### config.mk
export PLATFORM = ihp-sg13g2
export DESIGN_NAME = spike_decoder
export DESIGN_NICKNAME = d
export VERILOG_FILES = /design/src/rtl/snn_pkg.sv /design/src/rtl/spike_counter_bank.sv /design/src/rtl/spike_decoder.sv
export SDC_FILE = /design/constraint.sdc
export NUM_CORES = 1
export LEC_CHECK = 0
export BUFFER_PORTS_ARGS = -buffer_cell sg13g2_buf_2
export CORE_AREA = 25 25 137 195
export CTS_BUF_LIST = sg13g2_buf_2
export CTS_CLUSTER_DIAMETER = 200
export DETAILED_ROUTE_END_ITERATION = 7
export DIE_AREA = 0 0 162 220
export PLACE_DENSITY = 0.85
export SLEW_MARGIN = 20
export SYNTH_ARGS = -nofsm -noshare
export SYNTH_HDL_FRONTEND = slang
export SYNTH_SLANG_ARGS = --single-unit
### constraint.sdc
create_clock -name wb_clk_i -period 2.4 [get_ports wb_clk_i]
set_input_delay 0.12 -clock wb_clk_i [delete_from_list [all_inputs] [get_ports wb_clk_i]]
set_output_delay 0.12 -clock wb_clk_i [all_outputs]
set_load 0.05 [all_outputs]
### src/rtl/snn_pkg.sv
// Shared definitions for the SNN output stage: default sizes and decoder state encoding.
package snn_pkg;

  localparam int unsigned NUM_OUTPUTS_DEF = 10;
  localparam int unsigned IDX_W_DEF       = 4;
  localparam int unsigned CNT_W_DEF       = 8;

  typedef enum logic [1:0] {
    StIdle  = 2'd0,
    StAccum = 2'd1,
    StScan  = 2'd2,
    StDone  = 2'd3
  } dec_state_e;

endpackage

### src/rtl/spike_counter_bank.sv
// Bank of saturating per-neuron spike counters with a clear, an indexed increment and read port(s).
// SPIKE_DECODER_COUNT_READ_EN adds an independent debug read port.
module spike_counter_bank
  import snn_pkg::*;
#(
  parameter int unsigned NUM_OUTPUTS = NUM_OUTPUTS_DEF,
  parameter int unsigned IDX_W       = IDX_W_DEF,
  parameter int unsigned CNT_W       = CNT_W_DEF
) (
  input  logic             clk,
  input  logic             rst,
  input  logic             clear,
  input  logic             inc,
  input  logic [IDX_W-1:0] inc_idx,
  input  logic [IDX_W-1:0] scan_idx,
  output logic [CNT_W-1:0] scan_count
`ifdef SPIKE_DECODER_COUNT_READ_EN
  ,
  input  logic [IDX_W-1:0] dbg_idx,
  output logic [CNT_W-1:0] dbg_count
`endif
);

  logic [CNT_W-1:0] cnt_q [NUM_OUTPUTS];

  // Indices at or above NUM_OUTPUTS match no counter, so they are dropped here.
  always_ff @(posedge clk) begin
    if (rst || clear) begin
      for (int unsigned i = 0; i < NUM_OUTPUTS; i++) begin
        cnt_q[i] <= '0;
      end
    end else if (inc) begin
      for (int unsigned i = 0; i < NUM_OUTPUTS; i++) begin
        if ((32'(inc_idx) == i) && (cnt_q[i] != {CNT_W{1'b1}})) begin
          cnt_q[i] <= cnt_q[i] + CNT_W'(1);
        end
      end
    end
  end

  always_comb begin
    scan_count = '0;
    for (int unsigned i = 0; i < NUM_OUTPUTS; i++) begin
      if (32'(scan_idx) == i) begin
        scan_count = cnt_q[i];
      end
    end
  end

`ifdef SPIKE_DECODER_COUNT_READ_EN
  always_comb begin
    dbg_count = '0;
    for (int unsigned i = 0; i < NUM_OUTPUTS; i++) begin
      if (32'(dbg_idx) == i) begin
        dbg_count = cnt_q[i];
      end
    end
  end
`endif

endmodule

### src/rtl/spike_decoder.sv
// Spike-count argmax decoder: accumulates spikes per output neuron over a window, then scans
// for the winner. SPIKE_DECODER_COUNT_READ_EN exposes rd_idx_i/rd_count_o for histogram readout.
module spike_decoder
  import snn_pkg::*;
#(
  parameter int unsigned NUM_OUTPUTS = NUM_OUTPUTS_DEF,
  parameter int unsigned IDX_W       = IDX_W_DEF,
  parameter int unsigned CNT_W       = CNT_W_DEF
) (
  input  logic             wb_clk_i,
  input  logic             wb_rst_i,
  input  logic             start_i,
  input  logic             spike_valid_i,
  input  logic             spike_i,
  input  logic [IDX_W-1:0] spike_idx_i,
  input  logic             end_i,
  output logic             busy_o,
  output logic             result_valid_o,
  input  logic             result_ready_i,
  output logic [IDX_W-1:0] result_class_o,
  output logic [CNT_W-1:0] result_count_o
`ifdef SPIKE_DECODER_COUNT_READ_EN
  ,
  input  logic [IDX_W-1:0] rd_idx_i,
  output logic [CNT_W-1:0] rd_count_o
`endif
);

  // One extra bit so the pointer can reach NUM_OUTPUTS, which marks the scan as finished.
  localparam int unsigned PTR_W = IDX_W + 1;

  dec_state_e       state_q, state_d;
  logic [PTR_W-1:0] ptr_q, ptr_d;
  logic [IDX_W-1:0] best_idx_q, best_idx_d;
  logic [CNT_W-1:0] best_cnt_q, best_cnt_d;

  logic             cnt_clear;
  logic             cnt_inc;
  logic [CNT_W-1:0] scan_count;

  spike_counter_bank #(
    .NUM_OUTPUTS (NUM_OUTPUTS),
    .IDX_W       (IDX_W),
    .CNT_W       (CNT_W)
  ) u_bank (
    .clk        (wb_clk_i),
    .rst        (wb_rst_i),
    .clear      (cnt_clear),
    .inc        (cnt_inc),
    .inc_idx    (spike_idx_i),
    .scan_idx   (ptr_q[IDX_W-1:0]),
    .scan_count (scan_count)
`ifdef SPIKE_DECODER_COUNT_READ_EN
    ,
    .dbg_idx    (rd_idx_i),
    .dbg_count  (rd_count_o)
`endif
  );

  always_ff @(posedge wb_clk_i) begin
    if (wb_rst_i) begin
      state_q    <= StIdle;
      ptr_q      <= '0;
      best_idx_q <= '0;
      best_cnt_q <= '0;
    end else begin
      state_q    <= state_d;
      ptr_q      <= ptr_d;
      best_idx_q <= best_idx_d;
      best_cnt_q <= best_cnt_d;
    end
  end

  always_comb begin
    state_d    = state_q;
    ptr_d      = ptr_q;
    best_idx_d = best_idx_q;
    best_cnt_d = best_cnt_q;
    cnt_clear  = 1'b0;
    cnt_inc    = 1'b0;

    if (start_i) begin
      // Start overrides everything, including a coincident end_i.
      state_d    = StAccum;
      cnt_clear  = 1'b1;
      ptr_d      = '0;
      best_idx_d = '0;
      best_cnt_d = '0;
    end else begin
      unique case (state_q)
        StIdle: begin
        end
        StAccum: begin
          cnt_inc = spike_valid_i && spike_i;
          if (end_i) begin
            state_d    = StScan;
            ptr_d      = '0;
            best_idx_d = '0;
            best_cnt_d = '0;
          end
        end
        StScan: begin
          if (ptr_q == PTR_W'(NUM_OUTPUTS)) begin
            state_d = StDone;
          end else begin
            // Strict compare keeps the lowest index on ties.
            if (scan_count > best_cnt_q) begin
              best_cnt_d = scan_count;
              best_idx_d = ptr_q[IDX_W-1:0];
            end
            ptr_d = ptr_q + PTR_W'(1);
          end
        end
        StDone: begin
          if (result_ready_i) begin
            state_d = StIdle;
          end
        end
        default: begin
          state_d = StIdle;
        end
      endcase
    end
  end

  assign busy_o         = (state_q == StAccum) || (state_q == StScan);
  assign result_valid_o = (state_q == StDone);
  assign result_class_o = best_idx_q;
  assign result_count_o = best_cnt_q;

endmodule

Yosys cells after proc, flatten, opt, wreduce, memory -nomap -nowiden. Memories as Yosys holds them, arrays and structs flattened. Cells that the tools add are included.

Bitwise operators: 10. $add $sub $neg: 11. Order comparisons: 1. Mux-type cells: 81. Reductions and logical operators: 23. Equal/unequal tests: 40.

Operator list (number): $mux 8 (23); $add 8x1->8 const B (10); $ne 8x8->1 const B (10); $mux 1 (46); $eq 4x3->1 const B (8); $eq 4x2->1 const B (4); $eq 4x4->1 const B (4); $pmux 8 s2 (1); $mux 4 (3); $reduce_and 4->1 (3); $logic_and 1x1->1 (11); $mux 5 (2); $or 1x1->1 (10); $pmux 5 s2 (1); $eq 4x1->1 const B (2); $gt 8x8->1 (1); $logic_not 4->1 (2); $ne 2x2->1 const B (4); $pmux 4 s2 (1); $mux 2 (3); $ne 3x3->1 const B (2); $pmux 2 s3 (1); $add 5x1->5 const B (1); $eq 5x4->1 const B (1); other kinds (10) (12).

Bits of input ports: 11. Logic and storage cells: 172. Output and inout port bits: 14. Memory bits (writable): 80. Bits in registers: 19. Memories: 1.

Memory list: u_bank.cnt_q (depth 10, width 8, rd ports 10, clocked after memory_dff 0, wr ports 10, RTL line spike_counter_bank.sv:24) `logic [CNT_W-1:0] cnt_q [NUM_OUTPUTS];`.

Logic depth before layout (Yosys ltp). Gate-level depths: netlist of the first run.

Word-level depth: 15. Gate-level depth with buffers: 14. Depth with buffers taken out: 9.

Modules after synthesis. Synthesis of the first run repeated with hierarchy kept, for this count alone.

Cells, all modules: 789. Area, all modules: 11613.3 µm².

Modules (own cells, without submodules): spike_counter_bank (cells each 653, area each 9436.1 µm², sequential area each 3919.1 µm², instances 1); spike_decoder (cells each 136, area each 2177.3 µm², sequential area each 930.8 µm², instances 1).

Worst setup path after synthesis of the first run. OpenSTA, ideal clock, no wires.

Path kind: register to register. Start: reg ptr_q[2]. End: reg best_idx_q[3] (netlist: result_class_o[3]). Setup time: 122 ps. Arrival time: 1666 ps. Period minus slack after synthesis: 1788 ps. Setup slack: 612 ps. Stages on the path, launching flop included: 15. Buffers on the path: 5. Required time: 2278 ps. Path through: dfrbpq_1 > buf_8 > nor2b_2 > buf_8 > nand3_1 > a21oi_1 > or4_2 > buf_8 > xor2_1 > nor4_2 > a21o_1 > buf_4 > a21o_2 > buf_8 > mux2_1.

Word-level cells in the longest chain between the ends: 14. Elaborated cells on any way between the ends: 25. Classes of those cells: order compare (1); eq/ne (12); mux (10); reduce/logical (2).

Ends and longest elaborated chain: from (decl) (RTL line spike_decoder.sv:33) `logic [PTR_W-1:0] ptr_q, ptr_d;`; from (signal assigned) (RTL line spike_decoder.sv:68) `ptr_q <= ptr_d;`; $logic_not 4->1 (RTL line spike_counter_bank.sv:44) `if (32'(scan_idx) == i) begin`; $mux 8 (10 in series) (RTL line spike_counter_bank.sv:44); $gt 8x8->1 (RTL line spike_decoder.sv:107) `if (scan_count > best_cnt_q) begin`; $ne 2x2->1 (no line); $reduce_and 4->1 (no line) *; to (signal assigned) (RTL line spike_decoder.sv:69) `best_idx_q <= best_idx_d;`; to (decl) (RTL line spike_decoder.sv:34) `logic [IDX_W-1:0] best_idx_q, best_idx_d;`.

Mark *: on every way between the ends. The rest lies on a longest branch, timed or not. A chain may end at the register's enable or synchronous reset.

Worst setup path in the final report of the first run.
Start: reg ptr_q[0]. End: reg best_idx_q[0] (netlist: result_class_o[0]).

Word-level cells in the longest chain between the ends: 14. Elaborated cells on any way between the ends: 28. Classes of those cells: order compare (1); eq/ne (12); mux (13); reduce/logical (2).

Ends and longest elaborated chain (RTL line): $logic_not 4->1 (spike_counter_bank.sv:44); $mux 8 (10 in series) (spike_counter_bank.sv:44); $gt 8x8->1 (spike_decoder.sv:107); $ne 2x2->1 (no line); $reduce_and 4->1 (no line).

Parallel ways exist; a longest one is shown, timed or not. The select of a mux whose other input is x is not followed.

==> out/qor.csv, run 1 <==
metric,value,unit
number of antenna violations at the first check in global routing,0,
Initial Util,0.620,
fmax,0.454,GHz
Tightest Pin Transition,0.345,ns
Die Span Y,220,um
area delta synth->final,8.16,%
Metal2 GRT Util,0.232,
outcome,"complete, but fails checks",
drt pass-1 iters,4,
root buffer cell,buf_2,
synthesized instance count,777,
Final Net Count,924,
Area contributors post-synth,"dfrbpq_1 42%, o21ai_1 8.8%, nor2_1 4.9%",
RSZ-0062 raised after global routing,no,
Final Hold Viols,0,
GR Util Metal4,0.00849,
Placer Congestion,0.520,
die width,162,um
placed instance area,12100,um2
Yosys Warn Count,1,
GRT overflow,0,
vias,5883,
MaxCap Viol Count,0,
fill count,930,
final WL,21.6,mm
RR Endpoint,result_class_o[0]$_SDFFE_PP0P_,
top-area cell type share of the netlist area,0.422,
IO Count,25,
Final Cycle Share,0.917,
CTS tree,done,
Pwr Total,2.80,mW
Pleak,429,nW
reg2reg start,ptr_q[0]$_SDFFE_PP0P_,
Num CTS Buffers,17,
num rows,44,
min-delay src,spike_idx_i[3],
worst-case clock buffer depth,2,
Place WS,0.265,ns
gr busiest metal,Metal2,
final cell count without fillers,924,
tap cell count,0,
Metal3 usage,0.107,
vias in the first global route,5335,
dpl hpwl,17.5,mm
hold worst-path end,u_bank.cnt_q[3][6]$_SDFFCE_PN0P_,
fin area,12400,um2
initial drt markers,560,
worst reg-to-reg setup slack,0.20,ns
"Clk pin slew, worst setup/hold paths",0.09,ns
final setup vio count,0,
IO buf count,24,
Final Critical Period,2.20,ns
largest net degree at the start of global routing,17,
Reg2Reg Depth,11,
Synth top cells by count,"112 x o21ai_1, 99 x dfrbpq_1, 78 x nor2_1",
ANT nets after route,0,
Netlist Area Pre-Place,11500,um2
top_reg_cell synth,dfrbpq_1,
kind of start point of the critical path,register,
failing checks,max-fanout violations,
mean area per synthesized cell,14.8,um2
Setup Skew,0.0140,ns
core area,18500,um2
"area leader, netlist",dfrbpq_1,
first-pass GRT wire length,34.1,mm
setup ws final,0.199,ns
post-cts sizing count,0,
PD cells,225,nW/um2
worst min path class,in -> reg,
setup tns final,0,ns
vias per inst,6.37,
ratio of cells with drive above 1 in the final layout,0.0660,
die area,35600,um2
Clock Latency Late Sink,0.35,ns
hold slack,0.0875,ns
"Seq/Total Area, Yosys",0.422,
Yosys cell types,39,
kind of critical path,reg -> reg,
crit end category,register,
DRC,0,
post-layout util,0.671,
max-slew violation count,0,
CP Max Fanout,8,
Inst Count DP,890,
max-fanout violation count,1,
Max VDD drop,2730,uV
ant diodes,0,
most frequent cell after synthesis,o21ai_1,
Seq cells post-synth,99,
slew margin rel.,0.862,
CTS Sinks,99,
mean routed wirelength per cell,23.4,um
WHS Path Cells,4,
CP arrival,2.43,ns
global-route usage over all layers,0.0828,
htree depth,4,
"Data required, critical path",2.63,ns
[how the worst max path moves through the flow]
stage | start | to | slack, ns | cells past startpoint
after floorplan | ptr_q[2]$_SDFFE_PP0P_ | result_class_o[3]$_SDFFE_PP0P_ | 0.61 | 14
after global placement | ptr_q[1]$_SDFFE_PP0P_ | result_class_o[3]$_SDFFE_PP0P_ | 0.33 | 12
after detailed placement | ptr_q[1]$_SDFFE_PP0P_ | result_class_o[0]$_SDFFE_PP0P_ | 0.27 | 11
final | ptr_q[0]$_SDFFE_PP0P_ | result_class_o[0]$_SDFFE_PP0P_ | 0.20 | 11
after global routing | ptr_q[1]$_SDFFE_PP0P_ | result_class_o[0]$_SDFFE_PP0P_ | 0.02 | 12
after CTS | ptr_q[0]$_SDFFE_PP0P_ | result_class_o[0]$_SDFFE_PP0P_ | 0.23 | 11
[logic make-up (layout without fill, tap and decap cells)]
kind of cell,after synthesis,after routing,share of synthesized area
xor+xnor,30,30,0.0379
other cells,1,99,0.000632
flops,99,99,0.422
mux,23,23,0.0381
simple gates,357,357,0.273
buf+inv,71,120,0.0614
compound gates,196,196,0.167
[placed cells by master (no fill, tap or decap), drive strengths merged, types with 9 or more instances in the layout]
| cell | instances |
|---|---|
| buf | 77 |
| tiehi | 99 |
| dfrbpq | 99 |
| a22oi | 22 |
| xor2 | 14 |
| nand2b | 37 |
| nand3b | 9 |
| nor2 | 80 |
| nand3 | 48 |
| and2 | 38 |
| a21o | 14 |
| nor3 | 13 |
| xnor2 | 16 |
| nor2b | 24 |
| o21ai | 112 |
| a21oi | 40 |
| nand4 | 10 |
| inv | 39 |
| mux2 | 22 |
| nand2 | 72 |
[critical path: stages, from the launching register on]
cell,delay [ns]
dfrbpq_1,0.27
buf_4,0.16
buf_1,0.15
mux2_1,0.20
nand3_1,0.07
nand4_1,0.25
xnor2_1,0.16
nor4_2,0.17
a21o_1,0.15
a21o_2,0.10
buf_1,0.20
mux2_1,0.20
[area by class of cell]
class	count	area, um2	area share
clock buffer	17	154	0.0124
multi-input combinational	606	5930	0.477
tie	99	719	0.0578
clock inverter	13	70.8	0.00569
timing repair buffer	64	562	0.0452
inverter	26	145	0.0117
sequential	99	4850	0.390
[power by group]
part	switching (mW)	internal (mW)
Sequential	0.00154	2.20
Combinational	0.0570	0.0225
Clock	0.357	0.155
Total	0.415	2.38
[metal layers]
layer | vias to the layer above | wire length (um)
Metal2 | 2585 | 11200
Metal1 | 2934 | -
Metal5 | - | 16
Metal4 | 3 | 2380
Metal3 | 361 | 8050
[sequential cells by signal (all words and copies together) (netlist names)]
signal / count
ptr_q: 5
u_bank.cnt_q: 80
result_count_o: 8
state_q: 2
result_class_o: 4
[what timing repair did]
action	in CTS	in global routing
hold buffers	4	0
setup buffers	0	0
endpoints found under the hold margin	2	0
Power figures use the tool's default switching activity.
==> run 2, diff against run 1 <==
Settings changed: CORE_AREA 25 25 137 195 to 25 25 138 196, CTS_BUF_LIST sg13g2_buf_2 to unset, DIE_AREA 0 0 162 220 to 0 0 163 221, HOLD_SLACK_MARGIN set to 0.06, PLACE_DENSITY 0.85 to 0.84.
==> out/qor.csv, run 2 (synthesis results as in run 1) <==
metric,value,unit
vias in the first global route,5506,
first-pass GRT wire length,36.0,mm
htree depth,4,
kind of start point of the critical path,register,
Clock Latency Late Sink,0.30,ns
worst min path class,in -> reg,
Initial Util,0.615,
Reg with most FFs,u_bank.cnt_q,
largest net degree at the start of global routing,17,
die width,163,um
Tightest Pin Transition,0.367,ns
IO buf count,24,
kind of critical path,reg -> reg,
outcome,"complete, but fails checks",
CTS Sinks,99,
CTS tree,done,
"commonest non-fill, non-tap cell in the layout",o21ai_1,
CP arrival,2.45,ns
fmax,0.441,GHz
final setup vio count,0,
max reg flops,80,
root buffer cell,buf_8,
drt pass-1 iters,5,
slew margin rel.,0.854,
Final Net Count,928,
GRT overflow,0,
Pleak,422,nW
num rows,44,
core area,18700,um2
"Clk pin slew, worst setup/hold paths",0.03,ns
Final Hold Viols,0,
vias,5989,
global-route usage over all layers,0.0874,
RSZ-0062 raised after global routing,no,
CP max stage delay,0.29,ns
"Data required, critical path",2.58,ns
max-fanout violation count,1,
fill count,881,
final WL,23.0,mm
number of antenna violations at the first check in global routing,0,
DRC,0,
ANT nets after route,0,
Placer Congestion,0.540,
die area,36000,um2
Num CTS Buffers,17,
tap cell count,0,
CP Cell Sequence,buf_2 > buf_1 > nor2_1 > nand3_1 > nand4_1 > a221oi_1 > xnor2_1 > nor4_2 > a21o_1 > a21o_2 > buf_1 > mux2_1,
dpl hpwl,18.3,mm
setup tns final,0,ns
PD cells,294,nW/um2
Final Critical Period,2.27,ns
Die Span Y,221,um
most frequent cells in the layout,"112 x o21ai_1, 99 x dfrbpq_1, 99 x tiehi",
crit-path leading delay family,compound AO/OA/AOI/OAI gates,
Final Cycle Share,0.944,
failing checks,max-fanout violations,
mean routed wirelength per cell,24.8,um
IO Count,25,
most frequent cell on the critical path,buf_1,
hold slack,0.109,ns
ratio of cells with drive above 1 in the final layout,0.0636,
CP max stage cell,a221oi_1,
crit end category,register,
area delta synth->final,13.5,%
worst-case clock buffer depth,2,
Setup Skew,0.00783,ns
MaxCap Viol Count,0,
initial drt markers,640,
max-slew violation count,0,
ant diodes,0,
Max VDD drop,9810,uV
vias per inst,6.45,
CP Max Fanout,8,
Buffers & Inverters on Critical Path,3,
==> run 2: final timing paths <==
| path | from | end | slack [ns] | cells after the start |
|---|---|---|---|---|
| worst max-delay path | ptr_q[0]$_SDFFE_PP0P_ | result_class_o[3]$_SDFFE_PP0P_ | 0.13 | 12 |
| worst min-delay path | start_i | u_bank.cnt_q[2][2]$_SDFFCE_PN0P_ | 0.11 | 4 |
| worst max register to register | ptr_q[0]$_SDFFE_PP0P_ | result_class_o[3]$_SDFFE_PP0P_ | 0.13 | 12 |
| worst min register to register | u_bank.cnt_q[2][7]$_SDFFCE_PN0P_ | u_bank.cnt_q[2][7]$_SDFFCE_PN0P_ | 0.32 | 2 |
==> run 2: timing repair <==
action / CTS / global route
setup buffers: 0 / 0
hold buffers: 4 / 0
resized for setup: 0 / 0
hold endpoints to repair: 2 / 0
==> run 2: report_power, final <==
part,switching (mW),total (mW),internal (mW)
Combinational,0.0603,0.0827,0.0223
Sequential,0.00167,2.24,2.23
Clock,0.505,1.52,1.01
==> run 2: layer usage <==
layer / vias to the layer above / GRT usage / share of wire / wire length [um]
Metal4: 4 / 0.0125 / 0.12 / 2650
Metal5: - / 0 / 0.0011 / 25
Metal1: 2961 / - / - / -
Metal3: 343 / 0.110 / 0.36 / 8240
Metal2: 2681 / 0.244 / 0.53 / 12100
==> run 2: area by class of cell <==
class                           instances  area, um2  share of cell area
Clock buffer                           17        749              0.0575
Multi-Input combinational cell        606       5930               0.455
Timing Repair Buffer                   68        577              0.0442
Clock inverter                         13       70.8             0.00543
Inverter                               26        145              0.0111
Sequential cell                        99       4850               0.372
Tie cell                               99        719              0.0551
==> run 2: tightest hold or removal path, delay by kind of cell <==
family	cells	cell delay, ns
compound gates	1	0.04
simple gates	2	0.14
buf+inv	1	0.07
==> run 2: metrics by stage <==
stage	util	area (um2)	power (mW)	setup slack (ns)	cells
2_1_floorplan	-	12200	2.31	0.612	875
3_3_place_gp	0.651	12200	2.33	0.288	894
3_5_place_dp	0.651	12200	2.33	0.186	894
4_1_cts	0.698	13000	3.85	0.185	928
5_1_grt	0.698	13000	3.93	0.00540	928
6_report	0.698	13000	3.84	0.134	928
==> run 3, diff against run 2 <==
Settings changed: CORE_AREA 25 25 138 196 to 25 25 145 207, DIE_AREA 0 0 163 221 to 0 0 170 232, PLACE_DENSITY 0.84 to 0.76.
==> out/qor.csv, run 3 (synthesis results as in run 1) <==
metric,value,unit
ratio of cells with drive above 1 in the final layout,0.0649,
gr busiest metal,Metal2,
"Clk pin slew, worst setup/hold paths",0.03,ns
IO buf count,24,
worst reg-to-reg setup slack,0.31,ns
Initial Util,0.541,
Inst Count DP,890,
global-route usage over all layers,0.0757,
Metal3 usage,0.101,
max reg flops,80,
htree depth,4,
Reg2Reg Depth,12,
Final Critical Period,2.09,ns
max-slew violation count,0,
RSZ-0062 raised after global routing,no,
vias,5657,
IO Count,25,
"Data required, critical path",2.58,ns
Pwr Total,3.84,mW
largest net degree at the start of global routing,17,
GR Util Metal4,0.0147,
die area,39400,um2
vias per inst,6.12,
min-delay src,spike_idx_i[3],
CP Max Fanout,8,
Setup Skew,0.00795,ns
CP Cell Sequence,buf_1 > buf_1 > mux2_1 > nand3_1 > o21ai_1 > or4_1 > xnor2_1 > nor4_2 > a21o_1 > a21o_2 > buf_2 > mux2_1,
slew margin rel.,0.860,
ANT nets after route,0,
failing checks,max-fanout violations,
Final Net Count,924,
Max VDD drop,4890,uV
first-pass GRT wire length,34.0,mm
setup ws final,0.306,ns
Placer Congestion,0.519,
initial drt markers,318,
final setup vio count,0,
Final Hold Viols,0,
root buffer cell,buf_8,
ant diodes,0,
RR Endpoint,result_class_o[1]$_SDFFE_PP0P_,
dpl hpwl,17.1,mm
outcome,"complete, but fails checks",
worst-case clock buffer depth,2,
fmax,0.477,GHz
reg2reg start,ptr_q[2]$_SDFFE_PP0P_,
MaxCap Viol Count,0,
setup tns final,0,ns
tap cell count,0,
worst min path class,in -> reg,
final WL,21.8,mm
WHS Path Cells,4,
number of cells on the critical path,12,
number of antenna violations at the first check in global routing,0,
CTS Sinks,99,
kind of critical path,reg -> reg,
fill count,1154,
Final Cycle Share,0.873,
kind of start point of the critical path,register,
Buffers & Inverters on Critical Path,3,
area delta synth->final,13.2,%
Clock Latency Late Sink,0.30,ns
Metal2 GRT Util,0.198,
Num CTS Buffers,17,
PD cells,295,nW/um2
most frequent cells in the layout,"112 x o21ai_1, 99 x dfrbpq_1, 99 x tiehi",
CTS tree,done,
Pleak,568,nW
crit end category,register,
DRC,0,
CP arrival,2.28,ns
Die Span Y,232,um
CP max stage delay,0.26,ns
Place WS,0.334,ns
drt pass-1 iters,4,
crit-path leading delay family,buffers and inverters,
Tightest Pin Transition,0.352,ns
Reg with most FFs,u_bank.cnt_q,
die width,170,um
hold worst-path end,u_bank.cnt_q[3][6]$_SDFFCE_PN0P_,
core area,21200,um2
CP max stage cell,or4_1,
vias in the first global route,5265,
num rows,47,
"commonest non-fill, non-tap cell in the layout",o21ai_1,
mean routed wirelength per cell,23.6,um
GRT overflow,0,
max-fanout violation count,1,
final cell count without fillers,924,
run 3: cell count changes in the layout (fill, tap and decap cells not counted), sizes merged:
cell / change
buf: -4
run 3: worst max-delay path by stage:
stage | from | endpoint | slack (ns)
after floorplan | ptr_q[2]$_SDFFE_PP0P_ | result_class_o[3]$_SDFFE_PP0P_ | 0.61
after global placement | ptr_q[2]$_SDFFE_PP0P_ | result_class_o[3]$_SDFFE_PP0P_ | 0.36
after detailed placement | ptr_q[2]$_SDFFE_PP0P_ | result_class_o[1]$_SDFFE_PP0P_ | 0.33
after CTS | ptr_q[2]$_SDFFE_PP0P_ | result_class_o[1]$_SDFFE_PP0P_ | 0.34
after global routing | ptr_q[0]$_SDFFE_PP0P_ | result_class_o[3]$_SDFFE_PP0P_ | 0.16
final | ptr_q[2]$_SDFFE_PP0P_ | result_class_o[1]$_SDFFE_PP0P_ | 0.31
run 3: worst min-delay path, delay by kind of cell:
family	cells	cell delay, ns
AO/OA/AOI/OAI	1	0.05
AND/OR/NAND/NOR	2	0.16
buffers and inverters	1	0.07
run 3: layout make-up:
class	instances	area, um2	share of cell area
clock buffers	17	749	0.0576
tie cells	99	719	0.0552
clock inverters	13	70.8	0.00544
repair buffers	64	550	0.0422
flip-flops and latches	99	4850	0.373
multi-input cells	606	5930	0.456
inverters	26	145	0.0112
run 3: per-stage QoR:
stage           util  instance area (um2)  hold slack, ns
4_1_cts        0.613                13000           0.107
5_1_grt        0.613                13000           0.120
3_3_place_gp   0.571                12100           0.263
3_5_place_dp   0.571                12100           0.265
2_1_floorplan      -                12200           0.173
6_report       0.613                13000           0.126
run 3: layer usage:
layer / part of all wire / wire length, um
Metal3: 0.37 / 8150
Metal4: 0.097 / 2110
Metal2: 0.53 / 11500
Metal5: 0.00051 / 11
run 3: power breakdown:
group	switching (mW)	total (mW)	internal, mW
combinational	0.0574	0.0798	0.0223
clock	0.507	1.52	1.01
sequential	0.00152	2.24	2.23
run 3: timing repair:
item | 4_1_cts | 5_1_grt
setup buffers | 0 | 0
hold endpoints to repair | 2 | 0
hold buffers | 4 | 0
resized for setup | 0 | 0
